<file path="src/rtl/fifo_wr_arbiter.sv">
// Round-robin write arbiter: shares one synchronous FIFO write port among NUM_REQ
// valid/ready requesters. Each grant is held for up to BURST_LEN beats.
module fifo_wr_arbiter #(
    parameter int unsigned DT_WIDTH  = 8,
    parameter int unsigned NUM_REQ   = 4,
    parameter int unsigned BURST_LEN = 4,
    parameter int unsigned ID_WIDTH  = $clog2(NUM_REQ)
) (
    input  logic                         clk,
    input  logic                         rst,
    input  logic [NUM_REQ-1:0]           req_valid,
    input  logic [NUM_REQ*DT_WIDTH-1:0]  req_data,
    output logic [NUM_REQ-1:0]           req_ready,
    input  logic                         f_full,
    output logic                         wrt_en,
    output logic [DT_WIDTH-1:0]          wrt_dt,
    output logic                         grant_valid,
    output logic [ID_WIDTH-1:0]          grant_id
);

    localparam int unsigned CNT_W = $clog2(BURST_LEN + 1);

    typedef enum logic {
        IDLE  = 1'b0,
        GRANT = 1'b1
    } state_t;

    state_t              state_q, state_d;
    logic [ID_WIDTH-1:0] grant_id_q, grant_id_d;
    logic [CNT_W-1:0]    beat_cnt_q, beat_cnt_d;
    logic [ID_WIDTH-1:0] pick_id;
    logic [DT_WIDTH-1:0] data_arr [NUM_REQ];

    for (genvar i = 0; i < NUM_REQ; i++) begin : g_unpack
        assign data_arr[i] = req_data[i*DT_WIDTH +: DT_WIDTH];
    end

    // First valid requester searching from the one after the last grant
    always_comb begin
        logic                found;
        logic [ID_WIDTH-1:0] cand;
        int unsigned         idx;
        found   = 1'b0;
        pick_id = grant_id_q;
        cand    = '0;
        idx     = 0;
        for (int unsigned k = 1; k <= NUM_REQ; k++) begin
            idx  = (32'(grant_id_q) + k) % NUM_REQ;
            cand = ID_WIDTH'(idx);
            if (!found && req_valid[cand]) begin
                found   = 1'b1;
                pick_id = cand;
            end
        end
    end

    always_ff @(posedge clk) begin
        if (rst) begin
            state_q    <= IDLE;
            grant_id_q <= ID_WIDTH'(NUM_REQ - 1);
            beat_cnt_q <= '0;
        end else begin
            state_q    <= state_d;
            grant_id_q <= grant_id_d;
            beat_cnt_q <= beat_cnt_d;
        end
    end

    // Next state; write-port signals are combinational so a beat lands in its own cycle
    always_comb begin
        state_d    = state_q;
        grant_id_d = grant_id_q;
        beat_cnt_d = beat_cnt_q;
        req_ready  = '0;
        wrt_en     = 1'b0;
        wrt_dt     = '0;
        case (state_q)
            IDLE: begin
                if (|req_valid) begin
                    grant_id_d = pick_id;
                    beat_cnt_d = '0;
                    state_d    = GRANT;
                end
            end
            GRANT: begin
                req_ready[grant_id_q] = !f_full;
                wrt_en                = req_valid[grant_id_q] & !f_full;
                wrt_dt                = data_arr[grant_id_q];
                if (!req_valid[grant_id_q]) begin
                    state_d    = IDLE;
                    beat_cnt_d = '0;
                end else if (wrt_en) begin
                    if (beat_cnt_q == CNT_W'(BURST_LEN - 1)) begin
                        state_d    = IDLE;
                        beat_cnt_d = '0;
                    end else begin
                        beat_cnt_d = beat_cnt_q + CNT_W'(1);
                    end
                end
            end
            default: state_d = IDLE;
        endcase
    end

    assign grant_valid = (state_q == GRANT);
    assign grant_id    = grant_id_q;

endmodule
</file>
<file path="config.mk">
export PLATFORM = asap7
export DESIGN_NAME = fifo_wr_arbiter
export DESIGN_NICKNAME = d
export VERILOG_FILES = /design/src/rtl/fifo_wr_arbiter.sv
export SDC_FILE = /design/constraint.sdc
export NUM_CORES = 1
export LEC_CHECK = 0
export ABC_AREA = 1
export BUFFER_PORTS_ARGS = -buffer_cell BUFx2_ASAP7_75t_R
export CAP_MARGIN = 20
export CORE_MARGIN = 0.5
export CORE_UTILIZATION = 49
export CORNER = WC
export DETAILED_ROUTE_END_ITERATION = 7
export PLACE_DENSITY_LB_ADDON = 0.05
export SYNTH_ARGS = -nofsm -noshare
export SYNTH_HDL_FRONTEND = slang
export SYNTH_SLANG_ARGS = --single-unit
</file>
<file path="constraint.sdc">
# times in ps, capacitances in fF
create_clock -name clk -period 730 [get_ports clk]
set_input_delay 36.5 -clock clk [delete_from_list [all_inputs] [get_ports clk]]
set_output_delay 36.5 -clock clk [all_outputs]
set_load 5 [all_outputs]
</file>
<file path="asap7_excerpts/config.mk">
# Excerpt of asap7/config.mk
# The design's config.mk overrides what is set with ?=.
export DONT_USE_CELLS          = *x1p*_ASAP7* *xp*_ASAP7*
export DONT_USE_CELLS          += SDF* ICG*
export IO_PLACER_H             ?= M4
export IO_PLACER_V             ?= M5
export MIN_ROUTING_LAYER       ?= M2
export MIN_CLK_ROUTING_LAYER   ?= M4
export MAX_ROUTING_LAYER       ?= M7
</file>
<file path="asap7_excerpts/tech.lef">
# Excerpt of asap7/lef/asap7_tech_1x_201209.lef
LAYER M2
  TYPE ROUTING ;
  DIRECTION HORIZONTAL ;
  WIDTH 0.018 ;
  PITCH 0.045 0.036 ;
END M2
LAYER M3
  TYPE ROUTING ;
  DIRECTION VERTICAL ;
  PITCH 0.036 ;
  WIDTH 0.018 ;
END M3
LAYER M4
  TYPE ROUTING ;
  DIRECTION HORIZONTAL ;
  PITCH 0.048 ;
  WIDTH 0.024 ;
END M4
LAYER M5
  TYPE ROUTING ;
  DIRECTION VERTICAL ;
  PITCH 0.048 ;
  WIDTH 0.024 ;
END M5
LAYER M6
  TYPE ROUTING ;
  DIRECTION HORIZONTAL ;
  PITCH 0.064 ;
  WIDTH 0.032 ;
END M6
LAYER M7
  TYPE ROUTING ;
  DIRECTION VERTICAL ;
  PITCH 0.064 ;
  WIDTH 0.032 ;
  TYPE ROUTING ;
  DIRECTION VERTICAL ;
END M7
# Excerpt of asap7/lef/asap7sc7p5t_28_R_1x_220121a.lef
SITE asap7sc7p5t
  CLASS CORE ;
  SIZE 0.054 BY 0.270 ;
END asap7sc7p5t
</file>
<file path="asap7_excerpts/setRC.tcl">
# Excerpt of asap7/setRC.tcl
# kohm/um and fF/um, for estimates until the routed wires are extracted.
set_layer_rc -layer M2 -resistance 4.62311E-02 -capacitance 1.84542E-01
set_layer_rc -layer M3 -resistance 3.63251E-02 -capacitance 1.53955E-01
set_layer_rc -layer M4 -resistance 2.03083E-02 -capacitance 1.89434E-01
set_layer_rc -layer M5 -resistance 1.93005E-02 -capacitance 1.71593E-01
set_layer_rc -layer M6 -resistance 1.18619E-02 -capacitance 1.76146E-01
set_layer_rc -layer M7 -resistance 1.25311E-02 -capacitance 1.47030E-01
set_wire_rc -signal -resistance 3.23151E-02 -capacitance 1.73323E-01
set_wire_rc -clock -resistance 5.13971E-02 -capacitance 1.44549E-01
</file>
<file path="asap7_excerpts/cells.lib">
/* Parts of the Liberty data used for synthesis and timing (excerpt, values as in the source). It
   holds, for a selection of cell families, the type with the most instances after synthesis. Some
   cells of the worst setup path after layout are included. Delay tables are given for some arcs of
   that path, cut to the rows and columns near its slews and loads. Of an arc's conditions, only
   those that set its delay on the path are kept. Units and nominal conditions, the same in each
   file, are given once. Everything else is left out. */
/* asap7/lib/NLDM/asap7sc7p5t_AO_RVT_SS_nldm_211120.lib.gz */
library (asap7sc7p5t_AO_RVT_SS_nldm_211120) {
  delay_model : table_lookup;
  capacitive_load_unit (1,ff);
  leakage_power_unit : "1pW";
  time_unit : "1ps";
  voltage_unit : "1V";
  input_threshold_pct_fall : 50;
  input_threshold_pct_rise : 50;
  nom_temperature : 100;
  nom_voltage : 0.63;
  output_threshold_pct_fall : 50;
  output_threshold_pct_rise : 50;
  slew_lower_threshold_pct_fall : 10;
  slew_lower_threshold_pct_rise : 10;
  slew_upper_threshold_pct_fall : 90;
  slew_upper_threshold_pct_rise : 90;
  operating_conditions (PVT_0P63V_100C) {
    process : 1;
    temperature : 100;
    voltage : 0.63;
  }
  cell (AO22x1_ASAP7_75t_R) {
    area : 0.13122;
    leakage_power () {
      value : 1510.12;
    }
    pin (Y) {
      direction : output;
      function : "(A1 * A2) + (B1 * B2)";
      max_capacitance : 46.08;
    }
    pin (A1) {
      direction : input;
      capacitance : 0.347415;
    }
    pin (A2) {
      direction : input;
      capacitance : 0.380679;
    }
    pin (B1) {
      direction : input;
      capacitance : 0.36981;
    }
    pin (B2) {
      direction : input;
      capacitance : 0.395381;
    }
  }
}
/* asap7/lib/NLDM/asap7sc7p5t_INVBUF_RVT_SS_nldm_220122.lib.gz */
library (asap7sc7p5t_INVBUF_RVT_SS_nldm_211120) {
  lu_table_template (delay_template_7x7_x1) {
    variable_1 : input_net_transition;
    variable_2 : total_output_net_capacitance;
  }
  cell (BUFx2_ASAP7_75t_R) {
    area : 0.0729;
    pin (Y) {
      direction : output;
      function : "A";
      max_capacitance : 92.16;
      timing () {
        related_pin : "A";
        timing_sense : positive_unate;
        timing_type : combinational;
        cell_fall (delay_template_7x7_x1) {
          index_1 ("10, 20, 40");
          index_2 ("2.88, 5.76, 11.52");
          values ( \
            "33.9744, 41.8852, 56.3616", \
            "37.607, 45.5072, 60.0092", \
            "44.6455, 52.5143, 66.8659" \
          );
        }
      }
    }
    pin (A) {
      direction : input;
      capacitance : 0.5065;
    }
  }
  cell (INVx4_ASAP7_75t_R) {
    area : 0.08748;
    pin (Y) {
      direction : output;
      function : "!A";
      max_capacitance : 184.32;
      timing () {
        related_pin : "A";
        timing_sense : negative_unate;
        timing_type : combinational;
        cell_fall (delay_template_7x7_x1) {
          index_1 ("160, 320");
          index_2 ("2.88, 5.76, 11.52");
          values ( \
            "31.1597, 42.3885, 59.3723", \
            "41.7039, 57.6585, 81.3109" \
          );
        }
      }
    }
    pin (A) {
      direction : input;
      capacitance : 2.17094;
    }
  }
}
/* asap7/lib/NLDM/asap7sc7p5t_OA_RVT_SS_nldm_211120.lib.gz */
library (asap7sc7p5t_OA_RVT_SS_nldm_211120) {
  lu_table_template (delay_template_7x7_x1) {
    variable_1 : input_net_transition;
    variable_2 : total_output_net_capacitance;
  }
  cell (OAI21x1_ASAP7_75t_R) {
    area : 0.11664;
    leakage_power () {
      value : 1909.21;
    }
    pin (Y) {
      direction : output;
      function : "(!A1 * !A2) + (!B)";
      max_capacitance : 46.08;
      timing () {
        related_pin : "B";
        timing_sense : negative_unate;
        timing_type : combinational;
        when : "(!A1 * A2)";
        cell_fall (delay_template_7x7_x1) {
          index_1 ("20, 40");
          index_2 ("1.44, 2.88");
          values ( \
            "19.6217, 26.0018", \
            "25.5968, 32.918" \
          );
        }
      }
    }
    pin (A1) {
      direction : input;
      capacitance : 1.02824;
    }
    pin (A2) {
      direction : input;
      capacitance : 0.874367;
    }
    pin (B) {
      direction : input;
      capacitance : 1.16756;
    }
  }
}
/* asap7/lib/NLDM/asap7sc7p5t_SEQ_RVT_SS_nldm_220123.lib */
library (asap7sc7p5t_SEQ_RVT_SS_nldm_220123) {
  lu_table_template (delay_template_7x7) {
    variable_1 : input_net_transition;
    variable_2 : total_output_net_capacitance;
  }
  cell (DFFHQNx1_ASAP7_75t_R) {
    area : 0.2916;
    pin (QN) {
      direction : output;
      function : "IQN";
      max_capacitance : 46.08;
      timing () {
        related_pin : "CLK";
        timing_sense : non_unate;
        timing_type : rising_edge;
        cell_rise (delay_template_7x7) {
          index_1 ("10, 20, 40");
          index_2 ("5.76, 11.52, 23.04");
          values ( \
            "111.962, 149.964, 223.905", \
            "115.641, 153.635, 227.579", \
            "122.435, 160.434, 234.392" \
          );
        }
      }
    }
    pin (CLK) {
      direction : input;
      capacitance : 0.446638;
    }
    pin (D) {
      direction : input;
      capacitance : 0.524726;
    }
    ff (IQN,IQNN) {
      clocked_on : "CLK";
      next_state : "!D";
    }
  }
}
/* asap7/lib/NLDM/asap7sc7p5t_SIMPLE_RVT_SS_nldm_211120.lib.gz */
library (asap7sc7p5t_SIMPLE_RVT_SS_nldm_211120) {
  lu_table_template (delay_template_7x7_x1) {
    variable_1 : input_net_transition;
    variable_2 : total_output_net_capacitance;
  }
  cell (NAND2x1_ASAP7_75t_R) {
    area : 0.08748;
    leakage_power () {
      value : 1019.9;
    }
    pin (Y) {
      direction : output;
      function : "(!A) + (!B)";
      max_capacitance : 46.08;
    }
    pin (A) {
      direction : input;
      capacitance : 0.924899;
    }
    pin (B) {
      direction : input;
      capacitance : 0.924444;
    }
  }
  cell (NOR2x1_ASAP7_75t_R) {
    area : 0.08748;
    leakage_power () {
      value : 1352.53;
    }
    pin (Y) {
      direction : output;
      function : "(!A * !B)";
      max_capacitance : 46.08;
      timing () {
        related_pin : "B";
        timing_sense : negative_unate;
        timing_type : combinational;
        cell_fall (delay_template_7x7_x1) {
          index_1 ("20, 40, 80");
          index_2 ("0.72, 1.44, 2.88");
          values ( \
            "15.4593, 19.281, 26.4083", \
            "20.5977, 25.8017, 33.9297", \
            "27.8939, 35.2207, 46.3748" \
          );
        }
      }
    }
    pin (A) {
      direction : input;
      capacitance : 0.940205;
    }
    pin (B) {
      direction : input;
      capacitance : 0.955654;
    }
  }
}
</file>
# The excerpt's cells in the synthesized netlist
# synth_cell_usage
cell_type,count,total_area_um2
AO22x1,16,2.100
NOR2x1,15,1.312
OAI21x1,12,1.400
NAND2x1,11,0.962
DFFHQNx1,6,1.750
INVx4,1,0.087
BUFx2,1,0.073
types not in the excerpt (12),49,4.928
total,111,12.612

# Slew, load and delay along the final worst setup path
# With extracted wires. A load is pins plus wire; the timer also models wire resistance, so a delay can differ from the table's value at that load.
# layout_path_start
kind,register -> output
launch_clock_arrival_ps,52.0
# layout_arcs
cell_type,pins,edge_in_out,wire_delay_in_ps,input_transition_ps,load_fF,cell_delay_ps,t_out_ps
DFFHQNx1,CLK -> QN,rise -> rise,0.0,18.8,13.86,167.6,219.6
INVx4,A -> Y,rise -> fall,1.3,216.9,7.12,52.1,272.9
NAND2x1,B -> Y,fall -> rise,0.6,63.2,1.75,37.7,311.2
AO21x1,A1 -> Y,rise -> rise,0.1,43.5,1.27,37.1,348.4
OAI21x1,B -> Y,rise -> fall,0.1,27.4,2.26,25.5,374.0
NAND2x1,B -> Y,fall -> rise,0.5,31.6,2.89,36.1,410.6
NOR2x1,B -> Y,rise -> fall,0.3,71.7,1.55,34.1,444.9
BUFx2,A -> Y,fall -> fall,0.1,33.8,5.12,48.3,493.3
# layout_capture
arrival_time_ps,493.8
required_time_ps,693.5
path_slack_ps,199.7

==> impl_metrics.ini <==
[outcome]
status = finished clean

[floorplan]
i_o_pin_total = 55
die_width_um = 6.07
die_area_sq_um = 36.9
die_h_um = 6.07
rows = 18
effective_utilization_at_floorplan_pct = 51.7
core_area_sq_um = 24.4

[pwr]
p_leak_nw = 193
irDropWorstVdd_mv = 3.95
p_per_area_nw_per_um2 = 6280

[timing]
layout_min_cycle_time_ps = 530
rsz0062_at_grt = no
final_max_slew_viol_count = 0
final_setup_vio_count = 0
sum_of_negative_setup_slack_ps = 0
worst_clock_skew_ps = 2.43
min_period_over_period_pct = 72.6
max-slew-margin-rel_pct = 32.2
max_slew.worst_pin.slew_ps = 217
finalHoldViolCount = 0
max_clock_freq_mhz = 1890
setup_ws_ps = 200

[cts]
reg_clk_slew_reported_paths_ps = 19
clock-root-buffer = BUFx2_ASAP7_75t_R
tritoncts = done
ctsLongestPathBuffers = 2
clkSinkCount = 6
cts.repair.resized = 0
post-cts-setup-buffer-count = 0
worstSkewPairLatency_ps = 52
cts_inserted_buffers = 3
post_cts_hold_buffer_count = 0
htree_levels = 1

[routing]
vias_per_cell = 5.92
drt_drc_violations_left = 0
m4RoutedLength_um = 33
violation_count_after_the_first_detailed_route_iteration = 22
routedLengthm2_um = 97
m3_length_um = 124
num_vias = 1189
drt-total-wl_um = 275
antenna_nets_post_route = 0
routed_wire_length_per_instance_um = 1.37
detail_route.first_pass.iterations = 2

[place]
port_buffers = 54
post-place-ws_ps = 223
hpwl_um = 238
gp_routability_congestion = 0.492
dpl_cell_area_sq_um = 17.1

[global_route]
globalRouteTotalUtil_pct = 9.73
global_route_wire_length_before_repair_um = 452
grt_max_degree = 15
grt_pass1_vias = 1186
globalRoute.totalOverflow = 0

[worst_setup_path]
critical-path-slowest-cell = DFFHQNx1_ASAP7_75t_R
critPathLaunchType = flop
critPathBufInv = 2
critical_path.top_delay_family = flip-flops
cp_slowest_stage_delay_ps = 168
cp_endpoint_kind = output pin
category_of_the_critical_setup_timing_path = reg2out
worstPathCellList = INVx4, NAND2x1, AO21x1, OAI21x1, NAND2x1, NOR2x1, BUFx2
cp.arrival_ps = 494
worst_path_most_repeated_cell = NAND2x1_ASAP7_75t_R
critPathRequiredTime_ps = 694
crit_fanout = 12

[finish]
area_growth_syn_to_layout_pct = 37.5
fill_cells = 164
design.final.nets = 206
post_route_cells_drive_above_1_share_pct = 49.1
final_cell_area_sq_um = 17.3
num_antenna_cells = 0

[yosys]
syn_avg_cell_area_sq_um = 0.114
post_synth_instance_area_sq_um = 12.6
synth.yosys.warnings = 1
postSynthCellCount = 111
post_syn_nets = 150
synth-seq-area-share_pct = 13.9
yosysUniqueCellTypes = 19
synth-seq-cells = 6

[flow_run]
max_cap_violations = 0

[min_path]
hp-class = in2reg
cell type report:
cell class                      count  area, sq um  share of cell area, %
Clock buffer                        3        0.219                   1.26
Multi-Input combinational cell     88         9.56                   55.2
Tap cell                           36         1.05                   6.06
Inverter                           14        0.816                   4.71
Sequential cell                     6         1.75                   10.1
Timing Repair Buffer               54         3.94                   22.7
worst register-to-register path, stage by stage (launching register included):
cell                  delay (ps)
DFFHQNx1_ASAP7_75t_R         168
NOR2x2_ASAP7_75t_R            82
NOR2x2_ASAP7_75t_R            54
NOR2x2_ASAP7_75t_R            36
OAI21x1_ASAP7_75t_R           32
OAI21x1_ASAP7_75t_R           35
NOR2x1_ASAP7_75t_R            26
AOI21x1_ASAP7_75t_R           24
NAND2x2_ASAP7_75t_R           24
state kept, by name, summed over array words and instances (netlist names):
name and count:
beat_cnt_q 3, grant_id 2, grant_valid 1
cell families (layout without fill, tap and decap cells):
group / Yosys count / after routing / synth area share (%)
compound gates: 48 / 48 / 44.4
buf+inv: 17 / 71 / 10.3
flops: 6 / 6 / 13.9
simple gates: 40 / 40 / 31.4
through the flow:
stage / hold slack [ps] / instances / total power [W] / utilization (%)
final: 7.91 / 201 / 0.000109 / 71.0
after global routing: 7.16 / 201 / 0.000114 / 71.0
after CTS: 8.45 / 201 / 0.000110 / 71.0
after detailed placement: 66.8 / 198 / 0.000104 / 70.1
after global placement: 65.4 / 198 / 0.000103 / 70.1
after floorplan: 27.8 / 111 / 0.0000931 / -
synthesized netlist by cell type:
cell                  number  area [sq um]
NAND2x2_ASAP7_75t_R        2         0.292
NOR2x1_ASAP7_75t_R        15          1.31
AO22x1_ASAP7_75t_R        16          2.10
INVx2_ASAP7_75t_R          1        0.0583
NAND2x1_ASAP7_75t_R       11         0.962
AO21x1_ASAP7_75t_R         3         0.262
DFFHQNx1_ASAP7_75t_R       6          1.75
INVx4_ASAP7_75t_R          1        0.0875
AND3x1_ASAP7_75t_R         3         0.262
BUFx2_ASAP7_75t_R          1        0.0729
BUFx6f_ASAP7_75t_R         1         0.146
NOR2x2_ASAP7_75t_R         6         0.875
INVx1_ASAP7_75t_R         11         0.481
BUFx12f_ASAP7_75t_R        1         0.262
AOI21x1_ASAP7_75t_R        7         0.816
INVx11_ASAP7_75t_R         1         0.190
AND2x2_ASAP7_75t_R         3         0.262
OAI21x1_ASAP7_75t_R       12          1.40
OA21x2_ASAP7_75t_R        10          1.02
cell usage in the layout (no fill, tap or decap):
master,n
OA21x2_ASAP7_75t_R,10
INVx1_ASAP7_75t_R,11
INVx4_ASAP7_75t_R,1
OAI21x1_ASAP7_75t_R,12
NAND2x2_ASAP7_75t_R,2
NAND2x1_ASAP7_75t_R,11
AND2x2_ASAP7_75t_R,3
AND3x1_ASAP7_75t_R,3
AO21x1_ASAP7_75t_R,3
NOR2x1_ASAP7_75t_R,15
INVx11_ASAP7_75t_R,1
AO22x1_ASAP7_75t_R,16
DFFHQNx1_ASAP7_75t_R,6
AOI21x1_ASAP7_75t_R,7
BUFx2_ASAP7_75t_R,57
INVx2_ASAP7_75t_R,1
NOR2x2_ASAP7_75t_R,6
path summary, 6_finish.rpt:
check | from | to | slack (ps) | cells past startpoint
setup / recovery | grant_id[0] | wrt_en | 200 | 7
hold reg to reg | beat_cnt_q[2] | beat_cnt_q[2] | 80 | 1
setup reg to reg | grant_id[0] | grant_id[0] | 231 | 8
hold / removal | rst | grant_valid | 8 | 2
metal layers:
layer	vias up	GRT usage [%]	share of wire [%]
M2	582	21.4	35
M3	78	18.5	45
M6	0	0	0
M4	38	3.32	12
M1	491	-	-
M7	-	0	0
M5	0	4.88	7.3
power by group:
| group | total (W) | switching (W) | leakage, nW | internal, W |
|---|---|---|---|---|
| clock network | 0.00000581 | 0.00000257 | 2.83 | 0.00000323 |
| registers | 0.0000180 | 0.00000702 | 17.2 | 0.0000110 |
| logic | 0.0000851 | 0.0000513 | 173 | 0.0000336 |
Power figures use the tool's default switching activity.
